--- config.mk ---
export PLATFORM = ihp-sg13g2
export DESIGN_NAME = conv_mac_engine_flat
export DESIGN_NICKNAME = d
export VERILOG_FILES = /design/src/rtl/conv_mac_engine_if.sv /design/src/rtl/conv_mac_engine.sv /design/src/flat_wrapper.sv
export SDC_FILE = /design/constraint.sdc
export NUM_CORES = 1
export LEC_CHECK = 0
export ABC_AREA = 1
export BUFFER_PORTS_ARGS = -buffer_cell sg13g2_buf_2
export CORE_AREA = 25 25 199 202
export DETAILED_ROUTE_END_ITERATION = 7
export DIE_AREA = 0 0 224 227
export GPL_TIMING_DRIVEN = 0
export PLACE_DENSITY = 0.63
export RECOVER_POWER = 25
export SYNTH_ARGS = -nofsm -noshare
export SYNTH_HDL_FRONTEND = slang
export SYNTH_SLANG_ARGS = --single-unit
--- constraint.sdc ---
create_clock -name clk -period 3.5 [get_ports clk]
set_input_delay 0.525 -clock clk [delete_from_list [all_inputs] [get_ports clk]]
set_output_delay 0.525 -clock clk [all_outputs]
set_load 0.005 [all_outputs]
--- src/rtl/conv_mac_engine_if.sv ---
// Tap input and filtered-pixel output bundle for conv_mac_engine.
// The master drives taps and clear; the slave is the MAC engine.
interface conv_mac_engine_if;
    logic        clear;
    logic        in_valid;
    logic [7:0]  pixel;
    logic [7:0]  coeff;
    logic [15:0] filt_addr;
    logic        out_valid;
    logic [7:0]  out_data;
    logic [15:0] out_addr;
    logic        busy;

    modport master (
        output clear, in_valid, pixel, coeff, filt_addr,
        input  out_valid, out_data, out_addr, busy
    );

    modport slave (
        input  clear, in_valid, pixel, coeff, filt_addr,
        output out_valid, out_data, out_addr, busy
    );
endinterface

--- src/rtl/conv_mac_engine.sv ---
// Two-stage pixel x coefficient MAC: one scaled, clamped 8-bit pixel per KER_SIZE^2-tap window.
// Define CONV_ABS_EN to scale the magnitude of the window sum instead of clamping negative sums to 0.
module conv_mac_engine #(
    parameter int KER_SIZE = 3,
    parameter int SHIFT    = 0,
    parameter int ACC_W    = 21
) (
    input  logic             clk,
    input  logic             rst,
    conv_mac_engine_if.slave bus
);
    localparam int TAPS  = KER_SIZE * KER_SIZE;
    localparam int TAP_W = (TAPS > 1) ? $clog2(TAPS) : 1;
    localparam logic [TAP_W-1:0] LAST_TAP = TAP_W'(TAPS - 1);

    logic [TAP_W-1:0]        tap;
    logic                    last;
    logic signed [16:0]      prod;
    logic signed [16:0]      prod_next;
    logic                    p_valid;
    logic                    p_last;
    logic [15:0]             p_addr;
    logic signed [ACC_W-1:0] acc;
    logic signed [ACC_W-1:0] sum;
    logic signed [ACC_W-1:0] mag;
    logic signed [ACC_W-1:0] shifted;
    logic [7:0]              scaled;
    logic                    out_valid;
    logic [7:0]              out_data;
    logic [15:0]             out_addr;

    assign last      = bus.in_valid && (tap == LAST_TAP);
    assign prod_next = $signed({9'd0, bus.pixel}) * $signed({{9{bus.coeff[7]}}, bus.coeff});
    assign sum       = acc + {{(ACC_W-17){prod[16]}}, prod};

    // The final tap's product is folded in here rather than in acc, so windows need no bubble.
    always_comb begin
        mag     = sum;
        shifted = '0;
        scaled  = 8'd0;
`ifdef CONV_ABS_EN
        if (sum[ACC_W-1]) begin
            mag = -sum;
        end
`endif
        shifted = mag >>> SHIFT;
        if (shifted[ACC_W-1]) begin
            scaled = 8'd0;
        end else if (shifted > ACC_W'(255)) begin
            scaled = 8'hFF;
        end else begin
            scaled = shifted[7:0];
        end
    end

    always_ff @(posedge clk or negedge rst) begin
        if (!rst) begin
            tap       <= '0;
            prod      <= '0;
            p_valid   <= 1'b0;
            p_last    <= 1'b0;
            p_addr    <= '0;
            acc       <= '0;
            out_valid <= 1'b0;
            out_data  <= '0;
            out_addr  <= '0;
        end else if (bus.clear) begin
            tap       <= '0;
            acc       <= '0;
            p_valid   <= 1'b0;
            out_valid <= 1'b0;
        end else begin
            if (bus.in_valid) begin
                tap  <= last ? '0 : tap + TAP_W'(1);
                prod <= prod_next;
            end
            if (last) begin
                p_addr <= bus.filt_addr;
            end
            p_valid   <= bus.in_valid;
            p_last    <= last;
            out_valid <= 1'b0;
            if (p_valid) begin
                if (p_last) begin
                    acc       <= '0;
                    out_data  <= scaled;
                    out_addr  <= p_addr;
                    out_valid <= 1'b1;
                end else begin
                    acc <= sum;
                end
            end
        end
    end

    assign bus.out_valid = out_valid;
    assign bus.out_data  = out_data;
    assign bus.out_addr  = out_addr;
    assign bus.busy      = (tap != '0) || p_valid;
endmodule

--- src/flat_wrapper.sv ---
// flat-port wrapper written by rule: the top's interface ports become plain ports
module conv_mac_engine_flat 
#(
    parameter int KER_SIZE = 3,
    parameter int SHIFT    = 0,
    parameter int ACC_W    = 21
)
  (clk, rst, bus_clear, bus_in_valid, bus_pixel, bus_coeff, bus_filt_addr, bus_out_valid, bus_out_data, bus_out_addr, bus_busy);
  conv_mac_engine_if bus_i ();
  input  logic clk;
  input  logic rst;
  input wire logic [$bits(bus_i.clear)-1:0] bus_clear;
  input wire logic [$bits(bus_i.in_valid)-1:0] bus_in_valid;
  input wire logic [$bits(bus_i.pixel)-1:0] bus_pixel;
  input wire logic [$bits(bus_i.coeff)-1:0] bus_coeff;
  input wire logic [$bits(bus_i.filt_addr)-1:0] bus_filt_addr;
  output wire logic [$bits(bus_i.out_valid)-1:0] bus_out_valid;
  output wire logic [$bits(bus_i.out_data)-1:0] bus_out_data;
  output wire logic [$bits(bus_i.out_addr)-1:0] bus_out_addr;
  output wire logic [$bits(bus_i.busy)-1:0] bus_busy;
  assign bus_i.clear = bus_clear;
  assign bus_i.in_valid = bus_in_valid;
  assign bus_i.pixel = bus_pixel;
  assign bus_i.coeff = bus_coeff;
  assign bus_i.filt_addr = bus_filt_addr;
  assign bus_out_valid = bus_i.out_valid;
  assign bus_out_data = bus_i.out_data;
  assign bus_out_addr = bus_i.out_addr;
  assign bus_busy = bus_i.busy;
  conv_mac_engine #(.KER_SIZE(KER_SIZE), .SHIFT(SHIFT), .ACC_W(ACC_W)) u_core (.clk(clk), .rst(rst), .bus(bus_i));
endmodule
==> results of run 1 <==
-- logic make-up after synthesis --
group	after synthesis
buf+inv	130
simple gates	458
xor+xnor	100
compound gates	96
mux	32
flops	84
-- per-stage QoR --
step,std cells,hold WS [ns],util [%],area [µm²]
CTS,1002,0.2924,44.01,13260
global route,1002,0.3062,44.00,13260
detailed placement,973,0.2843,41.31,12450
global placement,944,0.2849,40.61,12240
floorplan,900,0.2770,-,11840
finish,1002,0.2900,44.00,13260
-- worst min-delay path, stage by stage (launching register included) --
cell             delay [ns]
sg13g2_dfrbpq_1        0.17
sg13g2_nand2_1         0.04
sg13g2_nand2_1         0.04
-- per-layer routing --
| metal | track usage, % | vias to the layer above |
|---|---|---|
| Metal5 | 0 | - |
| Metal4 | 0.05166 | 0 |
| Metal3 | 9.006 | 72 |
| Metal2 | 14.28 | 2463 |
| Metal1 | - | 3088 |
-- worst max path at each step --
| stage | from | to | cells past startpoint |
|---|---|---|---|
| 2_1_floorplan | bus_pixel[1] | u_core.prod[13] | 23 |
| 3_5_place_dp | bus_pixel[3] | u_core.prod[13] | 24 |
| 3_3_place_gp | bus_pixel[2] | u_core.prod[13] | 23 |
| 5_1_grt | bus_pixel[4] | u_core.prod[13] | 22 |
| 6_report | bus_pixel[3] | u_core.prod[13] | 24 |
| 4_1_cts | bus_pixel[3] | u_core.prod[13] | 24 |
-- synthesized netlist by cell type (7+ instances only) --
cell type	number
sg13g2_nand3_1	69
sg13g2_or2_1	7
sg13g2_nor2_1	68
sg13g2_buf_8	12
sg13g2_inv_1	96
sg13g2_xnor2_1	69
sg13g2_dfrbpq_1	84
sg13g2_o21ai_1	47
sg13g2_buf_1	10
sg13g2_nand2_1	218
sg13g2_a21oi_1	39
sg13g2_nand2_2	31
sg13g2_nor3_1	9
sg13g2_nand2b_1	25
sg13g2_nor2b_1	19
sg13g2_xor2_1	31
sg13g2_mux2_1	32
-- where the power goes --
group / switching [mW] / internal (mW) / total [mW]
clock: 0.314 / 0.694 / 1.01
combinational: 0.568 / 0.414 / 0.983
sequential: 0.0599 / 1.46 / 1.52
total: 0.942 / 2.57 / 3.51
-- final cells by class --
| cell class | count | area [µm²] | area share [%] |
|---|---|---|---|
| clock inverter | 12 | 65.32 | 0.4927 |
| buffer | 28 | 491.7 | 3.709 |
| multi-input combinational | 686 | 6644 | 50.12 |
| inverter | 102 | 584.2 | 4.407 |
| sequential | 84 | 4115 | 31.04 |
| clock buffer | 17 | 749.3 | 5.652 |
| timing repair buffer | 73 | 607.8 | 4.585 |
-- sequential cells by signal, summed over array words and instances (netlist names) --
signal and flops:
u_core.p_addr 16, u_core.bus.out_addr 16, u_core.tap 4, u_core.p_last 1, u_core.bus.out_valid 1, u_core.prod 16
u_core.p_valid 1, u_core.bus.out_data 8, u_core.acc 21
==> out/summary.txt, run 1 <==
==========================================================================================
Share of the synthesized netlist area taken by xor and xnor gates                   12.26%
Total number of placement rows                                                          46
Nets                                                                                 1,028
Critical path capture point type                                                 flip-flop
Final slew viol count                                                                    0
Internal reg-to-reg setup slack                                                    1.12 ns
Die area                                                                       0.05085 mm²
Failing checks                                                                fanout limit
Number of clock sinks                                                                   84
Warning count from the yosys run                                                         1
Fill cell instance count of the final layout                                         1,865
Worst-Skew Late Latency                                                            0.29 ns
Pin count of the biggest net entering global routing                                    17
Mean Syn Cell Area                                                               13.15 µm²
Period minus WS final                                                             2.532 ns
Vias in the first global route                                                       5,689
Initial standard-cell utilization of the core                                       39.29%
Highest clock rate                                                               394.9 MHz
Slack of the critical path                                                       0.9676 ns
Placeable core region                                                          0.03013 mm²
Netlist Area Pre-Place                                                         0.01184 mm²
Global-route total usage across every layer                                         5.686%
Post-route Metal2 wirelength                                                      11.34 mm
Status                                                                        finished with violations
Number of flip-flops and latches in the synthesized netlist                             84
IR Drop Worst-Case VDD                                                            6.587 mV
Number of library cell types mapped by synthesis                                        32
Gate count of the mapped netlist                                                       900
Number of hold-slack violations in the final timing report                               0
Post-route setup TNS                                                                  0 ns
Count of pins on the block boundary                                                     62
Mean routed wirelength per cell                                                   21.22 µm
Hold EP                                                                       u_core.bus.out_data[4]
Share of synthesized cell area in and, or, nand and nor gates                       31.33%
Worst Tran Pin Value                                                             0.5401 ns
Tightest Hold Check Type                                                      flip-flop to flip-flop
Post-synth top flop                                                           sg13g2_dfrbpq_1
Portion of synthesized cell area occupied by the leading cell type                  34.76%
Residual overflow from global routing                                                    0
Count of instances resized after the clock tree is built                                 0
Final estimated routing congestion in global placement                              0.5076
Portion of netlist area occupied by mux cells                                       4.905%
Tap cell count                                                                           0
Maxcap violations                                                                        0
DRC violations left                                                                      0
Amount of wire on Metal3 after detailed routing                                   9.392 mm
Placement-stage worst setup slack                                                0.6105 ns
Maximum fanout count along the critical path                                             8
CP Launch Type                                                                  input port
Cell type with the highest occurrence count on the critical path              sg13g2_nand2_1
Die Width                                                                           224 µm
Master cell of the clock root buffer                                          sg13g2_buf_8
Cell breakdown of the critical path                                           buf_8 > buf_1 > nand2_1 > nand2_1 > nand2_1 > nand2_1 > nand3_1 > nand3_1 > nand2_1 > a21oi_1 > nand3_1 > nand2_1 > nand2_1 > nand2_1 > nor2b_1 > o21ai_1 > nand3_1 > nand2_2 > nand2_2 > nand2_2 > nand2_2 > nand3_1 > nand3_1 > nand2_2
Data required time of the critical path                                            3.68 ns
Number of antenna violations at the first check in global routing                        0
Commonest cells after routing, fill and taps aside                            sg13g2_nand2_1, sg13g2_inv_1, sg13g2_dfrbpq_1, sg13g2_nand3_1, sg13g2_xnor2_1
Maximum number of buffers from clock root to sink                                        2
Antenna Cells                                                                            0
Iter 0 DRT Violations                                                                  259
Worst Path Buf+Inv                                                                       2
Crit path DAT                                                                      2.71 ns
Max incr delay on CP                                                               0.18 ns
Leading cell type in the layout, fill and taps excluded                       sg13g2_nand2_1
Port Buf Inserts                                                                        44
Post-layout power                                                                 3.511 mW
Die span in y                                                                       227 µm
Largest cells by area after synthesis                                         sg13g2_dfrbpq_1, sg13g2_nand2_1, sg13g2_xnor2_1, sg13g2_nand3_1, sg13g2_mux2_1
First-pass DRT Iterations                                                                5
Capture instance of the worst register-to-register path                       u_core.bus.out_data[4]
Synth-to-Final Area Change                                                          12.00%
Number of CTS-inserted buffers                                                          17
Antenna Nets Post-Route                                                                  0
Worst-path cell with the longest stage delay                                  sg13g2_buf_1
Share of cells above drive strength 1                                               11.88%
Portion of the clock cycle consumed by the worst path in the final layout           72.35%
Worst flop-to-flop path startpoint                                            u_core.prod[0]
Fraction of the mapped netlist area in compound gates                               7.632%
Main combinational cell family by area after synthesis                        simple AND/OR/NAND/NOR gates
Cell type contributing the most total cell area after synthesis               sg13g2_dfrbpq_1
Routed wire length                                                                21.26 mm
Routed length on Metal4                                                             527 µm
Number of max-fanout violations in the final report                                      1
Synthesized Nets                                                                       936
Classification of the worst setup path                                        input port to flip-flop
Clock edge transition at the registers on the reported setup and hold paths        0.03 ns
Hold Startpoint                                                               u_core.bus.out_data[4]
Post-CTS setup buffer count                                                              0
TritonCTS clock tree                                                                 built
Remaining max-slew budget at the tightest pin                                       78.46%
Sum of net half-perimeters after detailed placement                               17.25 mm
Count of cells along the worst register-to-register path                                24
Max layer used                                                                      Metal4
Pwr Density                                                                   264.8 mW/mm²
Kind of cell adding the most delay to the critical path                       simple AND/OR/NAND/NOR gates
Sequential area share after synthesis                                               34.76%
Final count of negative-setup-slack endpoints                                            0
H-tree depth                                                                             4
Number of hold buffers added after CTS                                                   0
Number of stages on the worst hold path                                                  2
Via count                                                                            5,623
Unrepaired setup endpoints after global routing                                         no
Maximum clock skew at final layout                                             0.002179 ns
Leakage power total                                                                1126 nW
Via/cell ratio                                                                       5.612
Wire length of the first global-routing pass                                      34.56 mm
==========================================================================================
Note: power is estimated with default switching activity, not from simulation.
==> run 2: changes to the inputs <==
- clock period: 3.5 -> 2.4 ns (I/O delays scaled with it)
==> out/summary.txt, run 2 (synthesized netlist as in run 1, its figures left out) <==
==========================================================================================
Count of pins on the block boundary                                                     62   unchanged
Leading cell type in the layout, fill and taps excluded                       sg13g2_nand2_1   unchanged
First-pass DRT Iterations                                                                5   unchanged
Placeable core region                                                          0.03013 mm²   unchanged
Pin count of the biggest net entering global routing                                    17   unchanged
Pwr Density                                                                   385.1 mW/mm²   was 264.8 mW/mm²
IR Drop Worst-Case VDD                                                            12.07 mV   was 6.587 mV
Number of clock sinks                                                                   84   unchanged
Critical path capture point type                                                 flip-flop   unchanged
Global-route total usage across every layer                                         5.684%   was 5.686%
Crit path DAT                                                                      2.47 ns   was 2.71 ns
Routed wire length                                                                21.90 mm   was 21.26 mm
Die span in y                                                                       227 µm   unchanged
Total number of placement rows                                                          46   unchanged
Leakage power total                                                                1109 nW   was 1126 nW
Portion of total power attributed to combinational logic                             29.5%   was 28.0%
Highest clock rate                                                               433.3 MHz
Number of max-fanout violations in the final report                                      1   unchanged
Final estimated routing congestion in global placement                              0.5076   unchanged
Via/cell ratio                                                                       5.597   was 5.612
Wire length of the first global-routing pass                                      34.55 mm   was 34.56 mm
Share of cells above drive strength 1                                               13.91%   was 11.88%
Synth-to-Final Area Change                                                          14.81%   was 12.00%
Maximum fanout count along the critical path                                             3   was 8
Final count of negative-setup-slack endpoints                                            0   unchanged
Status                                                                        finished with violations   unchanged
Placement-stage worst setup slack                                               -0.3245 ns   was 0.6105 ns
Classification of the worst setup path                                        flip-flop to flip-flop   was input port to flip-flop
Tap cell count                                                                           0   unchanged
Largest register FFs                                                                    21   unchanged
Port Buf Inserts                                                                        44   unchanged
Mean routed wirelength per cell                                                   21.16 µm   was 21.22 µm
Antenna Nets Post-Route                                                                  0   unchanged
Reg with most FFs                                                               u_core.acc   unchanged
Commonest cells after routing, fill and taps aside                            sg13g2_nand2_1, sg13g2_inv_1, sg13g2_dfrbpq_1   was sg13g2_nand2_1, sg13g2_inv_1, sg13g2_dfrbpq_1, sg13g2_nand3_1, sg13g2_xnor2_1
Post-layout instance count excluding filler cells                                    1,035   was 1,002
Remaining max-slew budget at the tightest pin                                       78.17%   was 78.46%
Maxcap violations                                                                        0   unchanged
Die Width                                                                           224 µm   unchanged
Data required time of the critical path                                            2.56 ns   was 3.68 ns
Switching portion of total power                                                    27.35%   was 26.84%
Master cell of the clock root buffer                                          sg13g2_buf_8   unchanged
Final slew viol count                                                                    0   unchanged
Number of antenna violations at the first check in global routing                        0   unchanged
Portion of the clock cycle consumed by the worst path in the final layout           96.15%
DRC violations left                                                                      0   unchanged
Clock edge transition at the registers on the reported setup and hold paths        0.03 ns   about the same
Number of hold-slack violations in the final timing report                               0   unchanged
Post-placement cell count                                                              973   unchanged
Part of the total power dissipated in the clock network                              28.1%   was 28.7%
Nets                                                                                 1,061   was 1,028
Die area                                                                       0.05085 mm²   unchanged
Failing checks                                                                fanout limit   unchanged
Unrepaired setup endpoints after global routing                                        yes   was no
Sum of net half-perimeters after detailed placement                               17.25 mm   unchanged
Via count                                                                            5,793   was 5,623
TritonCTS clock tree                                                                 built   unchanged
CP Launch Type                                                                   flip-flop   was input port
Internal power                                                                    3.801 mW   was 2.567 mW
H-tree depth                                                                             4   unchanged
Slack of the critical path                                                      0.09230 ns   was 0.9676 ns
Tightest Hold Check Type                                                      input port to flip-flop   was flip-flop to flip-flop
Proportion of power drawn by flip-flops and latches                                  42.4%   was 43.3%
Residual overflow from global routing                                                    0   unchanged
Worst-Skew Late Latency                                                            0.30 ns   was 0.29 ns
Maximum clock skew at final layout                                             0.002210 ns   was 0.002179 ns
Initial standard-cell utilization of the core                                       39.29%   unchanged
Period minus WS final                                                             2.308 ns
Maximum number of buffers from clock root to sink                                        2   unchanged
Worst Tran Pin Value                                                             0.5474 ns   was 0.5401 ns
Iter 0 DRT Violations                                                                  253   was 259
Vias in the first global route                                                       5,690   was 5,689
Number of CTS-inserted buffers                                                          17   unchanged
Antenna Cells                                                                            0   unchanged
Net switching power of the design                                                 1.431 mW   was 0.9423 mW
==========================================================================================
[run 2: cell types whose count changed in the layout (fill, tap and decap cells not counted)]
cell | previous run | this run
sg13g2_nor2_2 | 4 | 9
sg13g2_dfrbpq_1 | 84 | 80
sg13g2_buf_2 | 44 | 47
sg13g2_buf_4 | 1 | 3
sg13g2_dfrbpq_2 | 0 | 4
sg13g2_nor2_1 | 68 | 63
sg13g2_nor3_1 | 9 | 8
sg13g2_nand2_1 | 218 | 210
sg13g2_buf_1 | 41 | 69
sg13g2_nand2_2 | 31 | 39
sg13g2_a21oi_1 | 39 | 37
sg13g2_a21oi_2 | 2 | 4
sg13g2_nor3_2 | 0 | 1
[run 2: power groups by stage]
stage | Clock (mW) | Combinational, mW | Sequential (mW)
global route | 1.55 | 1.74 | 2.24
global placement | 0 | 1.40 | 2.24
detailed placement | 0 | 1.43 | 2.23
floorplan | 0 | 1.18 | 2.20
CTS | 1.49 | 1.44 | 2.22
finish | 1.47 | 1.54 | 2.22
[run 2: path summary, 6_finish.rpt]
kind | from | to | slack [ns] | cells past startpoint
worst min-delay path | bus_in_valid | u_core.tap[3] | 0.23 | 2
worst max-delay path | u_core.prod[0] | u_core.acc[6] | 0.09 | 26
worst min register to register | u_core.bus.out_data[4] | u_core.bus.out_data[4] | 0.29 | 2
max in group asynchronous | rst | u_core.bus.out_addr[10] | 1.25 | 5
worst max register to register | u_core.prod[0] | u_core.acc[6] | 0.09 | 26
min in group asynchronous | rst | u_core.p_addr[8] | 0.62 | 3
[run 2: repair_timing]
| item | in CTS | in global routing |
|---|---|---|
| setup buffers | 0 | 33 |
| gates resized for setup | 2 | 25 |
| hold buffers | 0 | 0 |
| pin swaps | 0 | 31 |
| setup endpoints to repair | 2 | 17 |
[run 2: worst max-delay path, stage by stage, from the launching register on]
cell and delay, ns:
sg13g2_dfrbpq_2 0.20, sg13g2_nand2_2 0.06, sg13g2_o21ai_1 0.11, sg13g2_nand2_1 0.08, sg13g2_nand3_1 0.06, sg13g2_nand3_1 0.10, sg13g2_nand2_2 0.07, sg13g2_buf_1 0.08
sg13g2_buf_1 0.06, sg13g2_buf_1 0.06, sg13g2_buf_1 0.07, sg13g2_buf_1 0.07, sg13g2_buf_1 0.07, sg13g2_buf_1 0.07, sg13g2_buf_1 0.07, sg13g2_buf_1 0.07
sg13g2_buf_1 0.06, sg13g2_buf_1 0.06, sg13g2_buf_1 0.07, sg13g2_buf_1 0.07, sg13g2_buf_1 0.07, sg13g2_buf_1 0.06, sg13g2_buf_1 0.06, sg13g2_a21oi_1 0.07
sg13g2_xnor2_1 0.15, sg13g2_buf_1 0.11, sg13g2_o21ai_1 0.08
[run 2: area by class of cell]
class / count / area, µm²
clock inverters: 12 / 65.32
fillers: 1852 / 16540
flip-flops and latches: 84 / 4122
inverters: 102 / 584.2
repair buffers: 106 / 867.3
clock buffers: 17 / 749.3
multi-input cells: 686 / 6710
plain buffers: 28 / 491.7
[run 2: routing by layer]
metal / wire, µm / up-vias / global-route usage (%)
Metal5: 0 / - / 0
Metal4: 695 / 0 / 0.05166
Metal3: 9452 / 90 / 9.006
Metal2: 11760 / 2548 / 14.27
Metal1: - / 3155 / -
[run 2: metrics by stage]
step / hold WS, ns / setup TNS (ns) / area (µm²) / power, mW / utilization [%]
final: 0.2268 / 0 / 13590 / 5.234 / 45.10
after global routing: 0.1931 / -0.2178 / 13590 / 5.526 / 45.10
after CTS: 0.2179 / 0 / 13270 / 5.151 / 44.03
after detailed placement: 0.2843 / -1.442 / 12450 / 3.669 / 41.31
after global placement: 0.2849 / -0.2518 / 12240 / 3.640 / 40.61
after floorplan: 0.2770 / 0 / 11840 / 3.380 / -
==> run 3: changes to the inputs <==
- CORE_AREA: 25 25 199 202 -> 22 22 196 199
- DIE_AREA: 0 0 224 227 -> 0 0 218 221
==> out/summary.txt, run 3 (synthesized netlist as in run 1, its figures left out) <==
==========================================================================================
Initial standard-cell utilization of the core                                       39.18%   was 39.29%
Final slew viol count                                                                    0   unchanged
Number of max-fanout violations in the final report                                      1   unchanged
Count of pins on the block boundary                                                     62   unchanged
Final estimated routing congestion in global placement                              0.5382   was 0.5076
Remaining max-slew budget at the tightest pin                                       79.84%   was 78.17%
Vias in the first global route                                                       5,606   was 5,690
Largest register FFs                                                                    21   unchanged
Die area                                                                       0.04818 mm²   was 0.05085 mm²
First-pass DRT Iterations                                                                4   was 5
Worst hold slack across all endpoints                                            0.2341 ns   was 0.2268 ns
Footprint of the flip-flops and latches                                       0.004122 mm²   unchanged
Leakage power total                                                                1110 nW   was 1109 nW
Wire length of the first global-routing pass                                      34.02 mm   was 34.55 mm
Maximum clock skew at final layout                                             0.008495 ns   was 0.002210 ns
Iter 0 DRT Violations                                                                  206   was 253
Global-route total usage across every layer                                         6.002%   was 5.684%
Antenna Nets Post-Route                                                                  0   unchanged
Failing checks                                                                fanout limit   unchanged
H-tree depth                                                                             4   unchanged
Maximum fanout count along the critical path                                             8   was 3
Die Width                                                                           218 µm   was 224 µm
Final count of negative-setup-slack endpoints                                            0   unchanged
Total number of placement rows                                                          46   unchanged
Worst-Skew Late Latency                                                            0.29 ns   was 0.30 ns
Routed wire length                                                                21.45 mm   was 21.90 mm
Antenna Cells                                                                            0   unchanged
Residual overflow from global routing                                                    0   unchanged
Synth-to-Final Area Change                                                          14.65%   was 14.81%
Nets                                                                                 1,051   was 1,061
Number of clock sinks                                                                   84   unchanged
Number of CTS-inserted buffers                                                          17   unchanged
Critical path capture point type                                                 flip-flop   unchanged
Number of antenna violations at the first check in global routing                        0   unchanged
Mean routed wirelength per cell                                                   20.93 µm   was 21.16 µm
Number of hold-slack violations in the final timing report                               0   unchanged
Status                                                                        finished with violations   unchanged
Reg with most FFs                                                               u_core.acc   unchanged
Data required time of the critical path                                            2.57 ns   was 2.56 ns
Tightest Hold Check Type                                                      input port to flip-flop   unchanged
Port Buf Inserts                                                                        44   unchanged
Area used by multi-input combinational logic                                  0.006739 mm²   was 0.006710 mm²
IR Drop Worst-Case VDD                                                            16.32 mV   was 12.07 mV
Via count                                                                            5,715   was 5,793
DRC violations left                                                                      0   unchanged
CP Launch Type                                                                  input port   was flip-flop
Placeable core region                                                          0.03021 mm²   was 0.03013 mm²
Fill cell instance count of the final layout                                         1,885   was 1,852
Pwr Density                                                                   383.6 mW/mm²   was 385.1 mW/mm²
Unrepaired setup endpoints after global routing                                        yes   unchanged
Pin count of the biggest net entering global routing                                    17   unchanged
Classification of the worst setup path                                        input port to flip-flop   was flip-flop to flip-flop
Crit path DAT                                                                      2.40 ns   was 2.47 ns
Sum of net half-perimeters after detailed placement                               17.43 mm   was 17.25 mm
Highest clock rate                                                               447.4 MHz   was 433.3 MHz
Worst Tran Pin Value                                                             0.5056 ns   was 0.5474 ns
Tap cell count                                                                           0   unchanged
Leading cell type in the layout, fill and taps excluded                       sg13g2_nand2_1   unchanged
Via/cell ratio                                                                       5.576   was 5.597
Master cell of the clock root buffer                                          sg13g2_buf_8   unchanged
Maxcap violations                                                                        0   unchanged
Period minus WS final                                                             2.235 ns   was 2.308 ns
Portion of the clock cycle consumed by the worst path in the final layout           93.14%   was 96.15%
Commonest cells after routing, fill and taps aside                            sg13g2_nand2_1, sg13g2_inv_1, sg13g2_dfrbpq_1, sg13g2_nand3_1, sg13g2_xnor2_1   was sg13g2_nand2_1, sg13g2_inv_1, sg13g2_dfrbpq_1
Maximum number of buffers from clock root to sink                                        2   unchanged
Post-route setup TNS                                                                  0 ns   unchanged
Share of cells above drive strength 1                                               14.93%   was 13.91%
Die span in y                                                                       221 µm   was 227 µm
TritonCTS clock tree                                                                 built   unchanged
Clock edge transition at the registers on the reported setup and hold paths        0.03 ns   about the same
==========================================================================================
-- run 3: layout make-up --
cell class	instances	area share [%]
Multi-Input combinational cell	686	49.65
Sequential cell	84	30.37
Timing Repair Buffer	96	6.029
Clock buffer	17	5.521
Inverter	102	4.318
Buffer	28	3.623
Clock inverter	12	0.4813
-- run 3: through the flow --
| stage | total power, mW | utilization, % | setup WS, ns | area, µm² | cells |
|---|---|---|---|---|---|
| detailed placement | 3.672 | 41.20 | -0.3646 | 12450 | 973 |
| finish | 5.207 | 44.92 | 0.1647 | 13570 | 1025 |
| CTS | 5.143 | 43.91 | 0.01714 | 13270 | 1002 |
| floorplan | 3.380 | - | 0.2040 | 11840 | 900 |
| global placement | 3.639 | 40.50 | -0.1145 | 12240 | 944 |
| global route | 5.492 | 44.92 | -0.04886 | 13570 | 1025 |
-- run 3: final timing paths --
kind	from	endpoint	slack, ns	depth (start not counted)
max	bus_pixel[3]	u_core.prod[13]	0.16	25
min reg2reg	u_core.bus.out_data[0]	u_core.bus.out_data[0]	0.29	2
min	bus_in_valid	u_core.tap[3]	0.23	2
max reg2reg	u_core.acc[0]	u_core.bus.out_data[0]	0.23	24
max in group asynchronous	rst	u_core.prod[14]	1.34	4
min in group asynchronous	rst	u_core.tap[3]	0.48	2
-- run 3: power breakdown --
| part | total, mW | switching [mW] | internal [mW] |
|---|---|---|---|
| Clock | 1.46 | 0.447 | 1.01 |
| Sequential | 2.22 | 0.0897 | 2.13 |
| Combinational | 1.53 | 0.875 | 0.652 |
-- run 3: metal layers --
metal	GRT usage (%)	vias to the layer above	wire length, µm
Metal5	0	-	0
Metal4	0	0	454
Metal3	9.455	92	9341
Metal2	15.24	2487	11650
Metal1	-	3136	-
-- run 3: worst max-delay path: stages --
cell and delay [ns]:
sg13g2_buf_8 0.06, sg13g2_buf_8 0.08, sg13g2_nand2_1 0.05, sg13g2_inv_2 0.05, sg13g2_nand2_2 0.04, sg13g2_nand2_1 0.07, sg13g2_nand2_1 0.06, sg13g2_nand3_1 0.15
sg13g2_nand3_1 0.10, sg13g2_nand2_2 0.07, sg13g2_nand2_2 0.04, sg13g2_nand3_1 0.14, sg13g2_nand2_1 0.09, sg13g2_nand2_1 0.06, sg13g2_nand3_1 0.06, sg13g2_a21oi_2 0.08
sg13g2_o21ai_1 0.20, sg13g2_nand3_1 0.18, sg13g2_nand2_2 0.07, sg13g2_nand2_2 0.05, sg13g2_nand2_2 0.05, sg13g2_nand2_2 0.05, sg13g2_nand3_1 0.04, sg13g2_nand3_1 0.12
sg13g2_nand2_2 0.05
-- run 3: timing repair --
| action | in CTS | in global routing |
|---|---|---|
| resized for setup | 2 | 37 |
| setup buffers | 0 | 23 |
| setup endpoints to repair | 9 | 17 |
| hold endpoints to repair | 0 | 0 |
| hold buffers | 0 | 0 |
| pin swaps | 0 | 36 |
